$ cat config.mk
export PLATFORM = asap7
export DESIGN_NAME = ecc_106_rd_err_stage
export DESIGN_NICKNAME = d
export VERILOG_FILES = /design/src/rtl/ecc_106_rd_err_stage.sv
export SDC_FILE = /design/constraint.sdc
export NUM_CORES = 1
export LEC_CHECK = 0
export BUFFER_PORTS_ARGS = -buffer_cell BUFx2_ASAP7_75t_R
export CAP_MARGIN = 20
export CORE_ASPECT_RATIO = 2
export CORE_UTILIZATION = 30
export CORNER = TC
export DETAILED_ROUTE_END_ITERATION = 10
export HOLD_SLACK_MARGIN = 12.0
export PLACE_DENSITY = 0.49
export SLEW_MARGIN = 5
export SYNTH_ARGS = -nofsm -noshare
export SYNTH_HDL_FRONTEND = slang
export SYNTH_SLANG_ARGS = --single-unit
$ cat constraint.sdc
# times in ps, capacitances in fF
create_clock -name clk -period 880 [get_ports clk]
set_input_delay 44 -clock clk [delete_from_list [all_inputs] [get_ports clk]]
set_output_delay 44 -clock clk [all_outputs]
set_load 5 [all_outputs]
$ cat src/rtl/ecc_106_rd_err_stage.sv
// ecc_106_rd_err_stage: 2-entry skid buffer for ECC read data with error counters and a sticky irq.
// Optional first-error log is compiled in with ECC_106_ERR_LOG_EN.
module ecc_106_rd_err_stage #(
  parameter int DATA_WIDTH = 106,
  parameter int ADDR_WIDTH = 10,
  parameter int CNT_WIDTH  = 16
) (
  input  logic                  clk,
  input  logic                  rst,
  input  logic                  in_vld,
  output logic                  in_rdy,
  input  logic [ADDR_WIDTH-1:0] in_addr,
  input  logic [DATA_WIDTH-1:0] in_data,
  input  logic                  in_sbit_err,
  input  logic                  in_dbit_err,
  input  logic                  in_ecc_fault,
  output logic                  out_vld,
  input  logic                  out_rdy,
  output logic [DATA_WIDTH-1:0] out_data,
  output logic                  out_sbit_err,
  output logic                  out_dbit_err,
  output logic                  out_ecc_fault,
  input  logic                  clr,
  output logic [CNT_WIDTH-1:0]  sbit_cnt,
  output logic [CNT_WIDTH-1:0]  dbit_cnt,
  output logic [CNT_WIDTH-1:0]  fault_cnt,
  output logic                  err_irq
`ifdef ECC_106_ERR_LOG_EN
  ,
  output logic                  log_vld,
  output logic [ADDR_WIDTH-1:0] log_addr,
  output logic                  log_dbit,
  output logic                  log_fault
`endif
);
  localparam int W = DATA_WIDTH + 3;
  typedef enum logic [1:0] {EMPTY, ONE, TWO} state_t;
  state_t state, state_nx;
  logic [W-1:0] head, skid, in_word;
  logic rdy_q, acc, pop, ld_head, ld_skid, from_skid;
  assign in_word = {in_data, in_sbit_err, in_dbit_err, in_ecc_fault};
  assign in_rdy = rdy_q;
  assign out_vld = state != EMPTY;
  assign acc = in_vld & rdy_q;
  assign pop = out_vld & out_rdy;
  always_comb begin
    state_nx = state;
    ld_head = 1'b0;
    ld_skid = 1'b0;
    from_skid = 1'b0;
    case (state)
      EMPTY: begin
        state_nx = acc ? ONE : EMPTY;
        ld_head = acc;
      end
      ONE: begin
        state_nx = (acc && !pop) ? TWO : (!acc && pop) ? EMPTY : ONE;
        ld_head = acc & pop;
        ld_skid = acc & ~pop;
      end
      TWO: begin
        state_nx = pop ? ONE : TWO;
        ld_head = pop;
        from_skid = 1'b1;
      end
      default: state_nx = EMPTY;
    endcase
  end
  always_ff @(posedge clk or posedge rst)
    if (rst) begin
      state <= EMPTY;
      rdy_q <= 1'b1;
    end else begin
      state <= state_nx;
      rdy_q <= state_nx != TWO;
    end
  // storage is unreset; the output mux hides stale contents while empty
  always_ff @(posedge clk) begin
    if (ld_head) head <= from_skid ? skid : in_word;
    if (ld_skid) skid <= in_word;
  end
  assign {out_data, out_sbit_err, out_dbit_err, out_ecc_fault} = out_vld ? head : '0;
  function automatic logic [CNT_WIDTH-1:0] cnt_nx(input logic [CNT_WIDTH-1:0] c, input logic hit, input logic z);
    return z ? CNT_WIDTH'(hit) : (hit && c != '1) ? c + 1'b1 : c;
  endfunction
  always_ff @(posedge clk or posedge rst)
    if (rst) begin
      sbit_cnt <= '0;
      dbit_cnt <= '0;
      fault_cnt <= '0;
      err_irq <= 1'b0;
    end else begin
      sbit_cnt <= cnt_nx(sbit_cnt, acc & in_sbit_err, clr);
      dbit_cnt <= cnt_nx(dbit_cnt, acc & in_dbit_err, clr);
      fault_cnt <= cnt_nx(fault_cnt, acc & in_ecc_fault, clr);
      err_irq <= (err_irq & ~clr) | (acc & (in_dbit_err | in_ecc_fault));
    end
`ifdef ECC_106_ERR_LOG_EN
  logic hit_any;
  assign hit_any = acc & (in_sbit_err | in_dbit_err | in_ecc_fault);
  always_ff @(posedge clk or posedge rst)
    if (rst) begin
      log_vld <= 1'b0;
      log_addr <= '0;
      log_dbit <= 1'b0;
      log_fault <= 1'b0;
    end else if (hit_any && (clr || !log_vld)) begin
      log_vld <= 1'b1;
      log_addr <= in_addr;
      log_dbit <= in_dbit_err;
      log_fault <= in_ecc_fault;
    end else if (clr) begin
      log_vld <= 1'b0;
    end
`else
  logic unused_addr;
  assign unused_addr = ^in_addr;
`endif
endmodule

==> impl_results.md, run 1 <==
* Post-layout min period at slightly below 500 ps
* Synth warn at 1
* First-pass DRT Iterations at 4
* First-pass GRT wire length at ~7000 um
* Max-cap violations at 0
* Net Sw Frac at about 39%
* Residual DRC at 0
* FILL cells at between 2000 and 3000
* Flops & latches, synth at 270
* Die width at between 15 and 20 um
* Final setup vio count at 0
* H-tree level count at 1
* Layout Utilization at around two fifths
* CTS tree: built
* Unrepaired setup endpoints after global routing: false
* Clock buffer count from CTS at 15
* Worst Skew at approximately 7.7 ps
* Top cell type's share of synthesized area at 35.99%
* Port Buffers at about 270
* Asr flop ratio synth at between 10% and 20%
* CTS Sinks at 270
* Gr ovfl total at 0
* DP Wirelength at approximately 2800 um
* Synth area leader: DFFHQNx1
* Measured slew at the worst slew-check pin at approximately 250 ps
* Peak fanout along the critical path at 94
* Setup crit end kind: output pin
* Run status: finished clean
* Slew HR at between 20% and 30%
* Synthesis-to-finish area growth at 29.72%
* Pwr dens at between 7000 and 8000 nW/um^2
* Reg power frac at between 40 and 50%
* Synth cell types at 31
* Largest net degree at the start of global routing at 180
* Post-synthesis adder-cell area fraction at 0%
* Count of pins over their slew limit at 0
* Period utilisation layout at 55.36%
* Most common cell after layout, fill and taps aside: BUFx2
* Vias after detailed routing at 13290
* Most frequent cells in the layout: BUFx2 (561), NOR2x1 (228), DFFHQNx1 (218), AO21x1 (117)
* M3 wire length at roughly 2200 um
* Main synth FF type: DFFHQNx1
* Peak supply drop at between 1.5 and 2 mV
* Worst min path class: in -> reg
* WP data required at 836 ps
* Antenna viol nets, final at 0
* Avg Cell Area, Syn at roughly 0.14 sq um
* LEAKAGE at between 150 and 200 nW
* Die area at just under 700 sq um
* Deepest clock path buffer count at 3
* Core Area at ~580 sq um
* DR WL/cell at 2.118 um
* Clock transition at path regs at between 15 and 20 ps
* CTS Root Cell: BUFx8
* Iter 0 DRT Violations at roughly 220
* PostCTS Resize Cnt at 0
* Hold_ws at 17.30 ps
* Vias in the first global route at between 10000 and 15000
* Comb pwr share at between 40% and 50%
* Compound-Gate Fraction of Synth Area at between 20% and 30%
* Setup TNS at 0 ps
* IO Count at 284
* Setup Fix Bufs, Post-CTS at 0
* Final-report hold violation count at 0
* Xor/xnor cell area share of the yosys netlist at ~1.8%
* Critical path launch point type: flip-flop
* Row cnt at approximately 130
* Fmax at 2053 MHz
* Ratio of cells with drive above 1 in the final layout at 42.43%
* Pint at roughly 0.0011 W
* Syn Std Cell Area at about 180 sq um
* Sw Pwr at between 0.0007 and 0.0008 W
* Post-Syn Instances at around 1300
* Drt total wl at 4392 um
* Initial Util at about 30%
* M2 wire length at ~1700 um
* Largest family of logic cells by synthesized area: simple AND/OR/NAND/NOR gates
* WL M4 at around 400 um
* Gr usage total at between 7 and 8%
* Clk pwr share at 14.6%
* Sequential area share after synthesis at 47.15%
* RePlAce Congestion at ~0.54
* Ant. Diodes at 0
* Post-CTS Hold Buffers at 278
* Largest cells by area after synthesis: DFFHQNx1 (36%), NOR2x1 (11%), DFFASRHQNx1 (11%)
* Die Y-Extent at between 30 and 40 um
* Final #Nets at 1938
* Arrival time worst endpoint at roughly 440 ps
* Simple logic cell fraction of the synthesized area at 22.99%
* Clk Latency, worst-skew pair at about 85 ps
* WS Path Type: reg -> out
* Via density at between 6 and 7
[synthesized netlist by cell type, types with 5 or more instances]
master,n
NOR2x1,228
DFFHQNx1,218
AO21x1,117
AOI21x1,115
OA211x2,115
NAND2x1,114
BUFx2,87
INVx1,61
DFFASRHQNx1,52
AND2x2,23
XNOR2x2,19
AND3x1,18
OR4x1,17
OR3x1,15
OAI21x1,12
OR2x2,10
OR5x1,10
NOR3x1,8
AOI211x1,5
[registers in the layout, indices dropped and copies added (netlist names)]
| name | flops |
|---|---|
| sbit_cnt | 16 |
| state | 2 |
| in_rdy | 1 |
| head | 109 |
| fault_cnt | 16 |
| dbit_cnt | 16 |
| skid | 109 |
| err_irq | 1 |
[cell families (layout without fill, tap and decap cells)]
| kind of cell | count (synthesis) | count (layout) |
|---|---|---|
| AND/OR/NAND/NOR | 450 | 450 |
| flip-flops | 270 | 270 |
| AO/OA/AOI/OAI | 370 | 370 |
| other | 1 | 52 |
| XOR/XNOR | 20 | 20 |
| buffers and inverters | 153 | 660 |
[final cells by class]
cell class / count / area [sq um] / area share, %
timing repair buffer: 573 / 43.78 / 19.11
tap: 252 / 7.348 / 3.207
tie: 52 / 2.274 / 0.9927
sequential: 270 / 83.28 / 36.35
inverter: 62 / 2.741 / 1.196
clock inverter: 3 / 0.2479 / 0.1082
clock buffer: 22 / 5.599 / 2.444
multi-input combinational: 840 / 83.85 / 36.60
[metrics by stage]
step | total power, W | std cells | worst slack [ps] | instance area (sq um)
6_report | 0.001801 | 2074 | 392.8 | 229.1
5_1_grt | 0.001869 | 2074 | 368.3 | 229.1
4_1_cts | 0.001810 | 2062 | 394.5 | 226.8
3_5_place_dp | 0.001495 | 1759 | 434.9 | 200.7
3_3_place_gp | 0.001490 | 1759 | 431.7 | 200.7
2_1_floorplan | 0.001327 | 1315 | 569.1 | 178.9
[worst max-delay path, stage by stage (launching register included)]
cell	delay, ps
DFFASRHQNx1	85
AND2x2	73
BUFx10	70
NOR2x1	33
BUFx2	37
[routing by layer]
layer | GRT usage (%) | up-vias | part of all wire, %
M5 | 1.552 | 2 | 2.7
M3 | 16.01 | 654 | 49
M2 | 16.47 | 7208 | 39
M6 | 0 | 2 | 0
M7 | 0 | - | 0.046
M4 | 2.398 | 119 | 9.1
M1 | - | 5303 | -
[power groups by stage]
stage	clock [W]	sequential (W)	combinational, W
after global placement	0	0.000747	0.000744
after CTS	0.000270	0.000737	0.000803
after detailed placement	0	0.000750	0.000745
after global routing	0.000280	0.000745	0.000844
after floorplan	0	0.000735	0.000591
final	0.000264	0.000736	0.000802
[final timing paths]
check / startpoint / depth (start not counted) / endpoint / slack [ps]
hold reg to reg: head[83] / 1 / head[83] / 54
min in group asynchronous: rst / 4 / fault_cnt[15] / 22
setup / recovery: state[0] / 4 / out_data[52] / 393
setup reg to reg: in_rdy / 6 / head[95] / 414
max in group asynchronous: rst / 4 / in_rdy / 772
hold / removal: in_data[61] / 4 / skid[64] / 17
Note: power is estimated with default switching activity, not from simulation.
==> run 2: changes to the inputs <==
- PLACE_DENSITY: 0.49 -> 0.51
- clock period: 880 -> 390 ps (I/O delays scaled with it)
==> run 2 against run 1 <==
First-iteration DRC count up 18%. Critical endpoint is now head[21]. Global-route usage up 0.096 points. Setup slack worse by 360 ps.
==> impl_results.md, run 2 (synthesis gave the netlist of run 1 again) <==
* Row cnt at roughly 130
* Crit-path max cell delay at approximately 76 ps
* Clk Latency, worst-skew pair at roughly 88 ps
* Final-report hold violation count at 0
* Count of pins over their slew limit at 0
* DP Wirelength at 2970 um
* Ant. Diodes at 0
* Ratio of cells with drive above 1 in the final layout at 47.89%
* Die area at around 700 sq um
* Period utilisation layout at between 90% and 100%
* Die width at about 19 um
* Critical path launch point type: flip-flop
* Fmax at about 2800 MHz
* IO Count at around 280
* Most frequent cells in the layout: BUFx2 (733), NOR2x1 (228), DFFHQNx1 (218), AO21x1 (117)
* Placed Instances at between 1500 and 2000
* Setup crit end kind: flip-flop
* CTS Root Cell: BUFx8
* Arrival time worst endpoint at 421 ps
* Gr ovfl total at 0
* RePlAce Congestion at 0.5308
* Die Y-Extent at approximately 36 um
* Measured slew at the worst slew-check pin at 204.4 ps
* Drt total wl at 4477 um
* Most common cell after layout, fill and taps aside: BUFx2
* CTS tree: built
* DR WL/cell at a little under 2 um
* Deepest clock path buffer count at 3
* Largest regs: head: 109 flops, skid: 109 flops
* Port Buffers at 273
* Worst min path class: in -> reg
* Synthesis-to-finish area growth at 37.93%
* Vias after detailed routing at about 14000
* Peak fanout along the critical path at between 90 and 100
* WS Path Type: reg -> reg
* WP data required at between 400 and 500 ps
* Final setup vio count at 0
* Iter 0 DRT Violations at ~260
* Post-layout min period at roughly 360 ps
* H-tree level count at 1
* Largest net degree at the start of global routing at 95
* LEAKAGE at ~200 nW
* Non-filler cells, final at about 2300
* Final Total Pwr at about 0.0043 W
* Slowest cell on the critical path: DFFASRHQNx1
* Clock buffer count from CTS at 16
* Final #Nets at around 2100
* CP cell instances: INVx1 -> NAND2x1 -> BUFx24 -> OA211x2 -> AOI21x1
* Initial Util at between 30% and 40%
* Via density at between 6 and 7
* Setup TNS at 0 ps
* Unrepaired setup endpoints after global routing: false
* Pwr dens at roughly 18000 nW/um^2
* Worst Skew at 10.37 ps
* Slew HR at between 30% and 40%
* Clock transition at path regs at around 18 ps
* Run status: finished clean
* Gr usage total at under 10%
* Peak supply drop at about 4.2 mV
* Residual DRC at 0
* Max-cap violations at 0
* Core Area at ~580 sq um
* First-pass DRT Iterations at 4
* Antenna viol nets, final at 0
* CTS Sinks at 270
* Vias in the first global route at 13500
* First-pass GRT wire length at ~6900 um
-- run 2: changes by cell type in the layout (fill, tap and decap cells not counted), moves of 2 or more --
| cell | previous run | this run |
|---|---|---|
| BUFx10 | 5 | 3 |
| BUFx6f | 1 | 6 |
| BUFx3 | 6 | 19 |
| BUFx2 | 561 | 733 |
| BUFx16f | 12 | 14 |
-- run 2: worst max-delay path: cells and delay by family, from the launching register on --
kind	cells	cell delay [ps]
AO/OA/AOI/OAI	2	87
buffers and inverters	2	76
flip-flops	1	76
AND/OR/NAND/NOR	1	31
-- run 2: layout make-up --
class,count,area (sq um)
Inverter,62,2.741
Timing Repair Buffer,761,56.98
Clock inverter,3,0.3353
Tap cell,252,7.348
Fill cell,2930,338.7
Tie cell,52,2.274
Sequential cell,270,83.28
Multi-Input combinational cell,840,83.85
Clock buffer,25,6.823
-- run 2: repair_timing --
| action | 4_1_cts | 5_1_grt |
|---|---|---|
| setup endpoints to repair | 0 | 29 |
| setup buffers | 0 | 2 |
| resized for setup | 0 | 1 |
| hold buffers | 362 | 96 |
| endpoints found under the hold margin | 275 | 185 |
-- run 2: metrics by stage --
| stage | worst slack [ps] | instance area (sq um) | hold WS [ps] | utilization (%) |
|---|---|---|---|---|
| floorplan | 79.07 | 178.9 | 15.48 | - |
| detailed placement | 63.28 | 202.9 | 42.34 | 34.84 |
| global placement | 64.93 | 202.9 | 41.49 | 34.84 |
| finish | 32.67 | 243.6 | 20.48 | 41.84 |
| CTS | 3.877 | 236.4 | -1.093 | 40.60 |
| global route | 16.30 | 243.6 | 12.61 | 41.84 |
-- run 2: power breakdown --
part,switching [W],internal (W)
logic,0.00108,0.000863
clock network,0.000303,0.000373
registers,0.000269,0.00139
total,0.00165,0.00263
-- run 2: final timing paths --
| kind | start | to | slack (ps) | cells past startpoint |
|---|---|---|---|---|
| max | state[1] | head[21] | 33 | 5 |
| min | clr | fault_cnt[0] | 20 | 5 |
| max reg2reg | state[1] | head[21] | 33 | 5 |
| min reg2reg | head[49] | head[49] | 54 | 1 |
| max in group asynchronous | rst | dbit_cnt[2] | 244 | 9 |
| min in group asynchronous | rst | in_rdy | 35 | 8 |
-- run 2: per-layer routing --
layer	global-route usage [%]	vias to the layer above	wire, um
M6	0	0	0
M3	16.43	620	2272
M7	0	-	0
M2	16.17	7700	1721
M1	-	5683	-
M5	1.790	0	120
M4	2.483	115	362
==> run 3: changes to the inputs <==
- CORE_UTILIZATION: 30 -> 51
- PLACE_DENSITY: 0.51 -> 0.83
==> run 3 against run 2 <==
Power shrank 2.2%. Critical endpoint is now skid[49]. Largest cell class unchanged. Maximum frequency decreased by 6.8%. Utilization is 28 points higher.
==> impl_results.md, run 3 (synthesis gave the netlist of run 1 again) <==
* Beginning of the worst register-to-register path: in_rdy
* Clock buffer count from CTS at 14
* Crit-path max cell delay at ~77 ps
* WP data required at around 470 ps
* Peak fanout along the critical path at 86
* Core Area at roughly 340 sq um
* Ratio of cells with drive above 1 in the final layout at 47.29%
* Post-layout min period at between 300 and 400 ps
* Setup Fix Bufs, Post-CTS at 0
* Worst min path class: in -> reg
* WP buf/inv at 3
* Reg2reg end: skid[49]
* DP Wirelength at between 2000 and 3000 um
* Clk pwr share at 13.5%
* FF-to-FF setup slack at 7 ps
* Comb pwr share at a little under half
* Worst Skew at 8.816 ps
* R2R cell count at 7
* Pwr dens at 17480 nW/um^2
* Placed Instances at ~1700
* M3 GRT Util at around a quarter
* LEAKAGE at 194.1 nW
* Vias in the first global route at between 10000 and 15000
* Measured slew at the worst slew-check pin at 216.7 ps
* CTS Sinks at between 200 and 300
* Synthesis-to-finish area growth at 35.44%
* CTS Root Cell: BUFx8
* DR WL/cell at between 2 and 2.5 um
* Via density at between 6 and 7
* Pint at between 0.002 and 0.003 W
* Max-cap violations at 0
* Most common cell after layout, fill and taps aside: BUFx2
* Reg power frac at 40.0%
* First-pass DRT Iterations at 4
* Gr usage total at around 12%
* Iter 0 DRT Violations at approximately 450
* Global Route M2 Usage at a little under a quarter
* Largest net degree at the start of global routing at 110
* Period utilisation layout at a little over nine tenths
* H-tree level count at 1
* Die width at approximately 15 um
* Residual DRC at 0
* Vias after detailed routing at about 15000
* Gr busiest metal: M3
* M4 usage in global routing at approximately 3.3%
* Port Buffers at between 200 and 300
* Post-route cell area at about 240 sq um
* Critical path launch point type: flip-flop
* Final-report hold violation count at 0
* Cell family with the largest share of critical-path delay: simple AND/OR/NAND/NOR gates
* Clock transition at path regs at 18 ps
* Peak supply drop at approximately 6.9 mV
* IO Count at around 280
* WS Path Type: reg -> reg
* Unrepaired setup endpoints after global routing: false
* Ant. Diodes at 0
* Arrival time worst endpoint at around 460 ps
* Instance area at placement at ~200 sq um
* Die area at ~430 sq um
* Gr ovfl total at 0
* Final #Nets at 2108
* Die Y-Extent at about 28 um
* Most frequent cells in the layout: BUFx2 (725), NOR2x1 (228), DFFHQNx1 (218), AO21x1 (117)
* Largest regs: head: 109 flops, skid: 109 flops
* Deepest clock path buffer count at 3
* First-pass GRT wire length at around 6600 um
* Hold Crit Start: in_sbit_err
* Hold_ws at between 10 and 15 ps
* Drt total wl at around 4500 um
* CTS tree: built
* Slowest cell on the critical path: DFFASRHQNx1
* Worst Hold End: head[2]
* Setup crit end kind: flip-flop
* Count of pins over their slew limit at 0
* RePlAce Congestion at about 0.56
* Row cnt at 97
* Run status: finished clean
* Net Sw Frac at around two fifths
* Clk Latency, worst-skew pair at ~85 ps
* Antenna viol nets, final at 0
* Initial Util at between 50% and 60%
* Final setup vio count at 0
* Setup TNS at 0 ps
* Non-filler cells, final at 2184
* Fmax at approximately 2600 MHz
* CP cell instances: INVx2 -> AND2x2 -> AND3x1 -> BUFx24 -> NOR2x1 -> AO21x1 -> BUFx2
* Slew HR at around 32%
* Worst hold stages at 6
* Sw Pwr at between 0.0015 and 0.002 W
run 3: cell count changes in the layout (fill, tap and decap cells not counted), sizes merged:
cell / change
BUF: -22
INV: -1
run 3: worst max-delay path by stage:
stage,depth (start not counted),slack (ps),from,endpoint
final,7,7,in_rdy,skid[49]
after global routing,4,7,state[0],out_data[28]
after CTS,4,25,state[0],out_data[100]
after detailed placement,6,58,state[1],head[21]
after global placement,6,64,state[1],head[23]
after floorplan,8,79,in_rdy,head[51]
run 3: area by class of cell:
cell class	instances	area, sq um
fillers	1351	104.4
multi-input cells	840	83.85
flip-flops and latches	270	83.28
repair buffers	744	56.00
well taps	194	5.657
clock buffers	20	5.278
inverters	62	2.741
tie cells	52	2.274
clock inverters	2	0.1458
run 3: worst register-to-register path, stage by stage (launching register included):
cell and delay, ps:
DFFASRHQNx1 77, INVx2 30, AND2x2 28, AND3x1 51
BUFx24 43, NOR2x1 99, AO21x1 29, BUFx2 21
run 3: per-layer routing:
metal  vias up  wire (um)  share of wire (%)
M1        5642          -                  -
M2        7802       1411                 31
M3        1117       2404                 54
M4         162        528                 12
M5           2        147                3.3
M6           0          0                  0
M7           -          0                  0
run 3: power by group through the flow:
stage	Sequential (W)	Clock (W)	Combinational, W
floorplan	0.00166	0	0.00133
global placement	0.00168	0	0.00165
detailed placement	0.00169	0	0.00167
CTS	0.00167	0.000567	0.00190
global route	0.00169	0.000587	0.00202
finish	0.00167	0.000565	0.00194
run 3: metrics by stage:
stage                     setup WS [ps]  util [%]  total power [W]
after floorplan                   79.07         -         0.002993
after global placement            64.50     58.49         0.003338
after detailed placement          57.95     58.49         0.003362
after CTS                         25.32     67.45         0.004131
after global routing              6.708     69.61         0.004297
final                             6.538     69.61         0.004182
run 3: repair_timing:
action	in CTS	in global routing
hold endpoints to repair	262	113
hold buffers	348	102
resized for setup	0	0
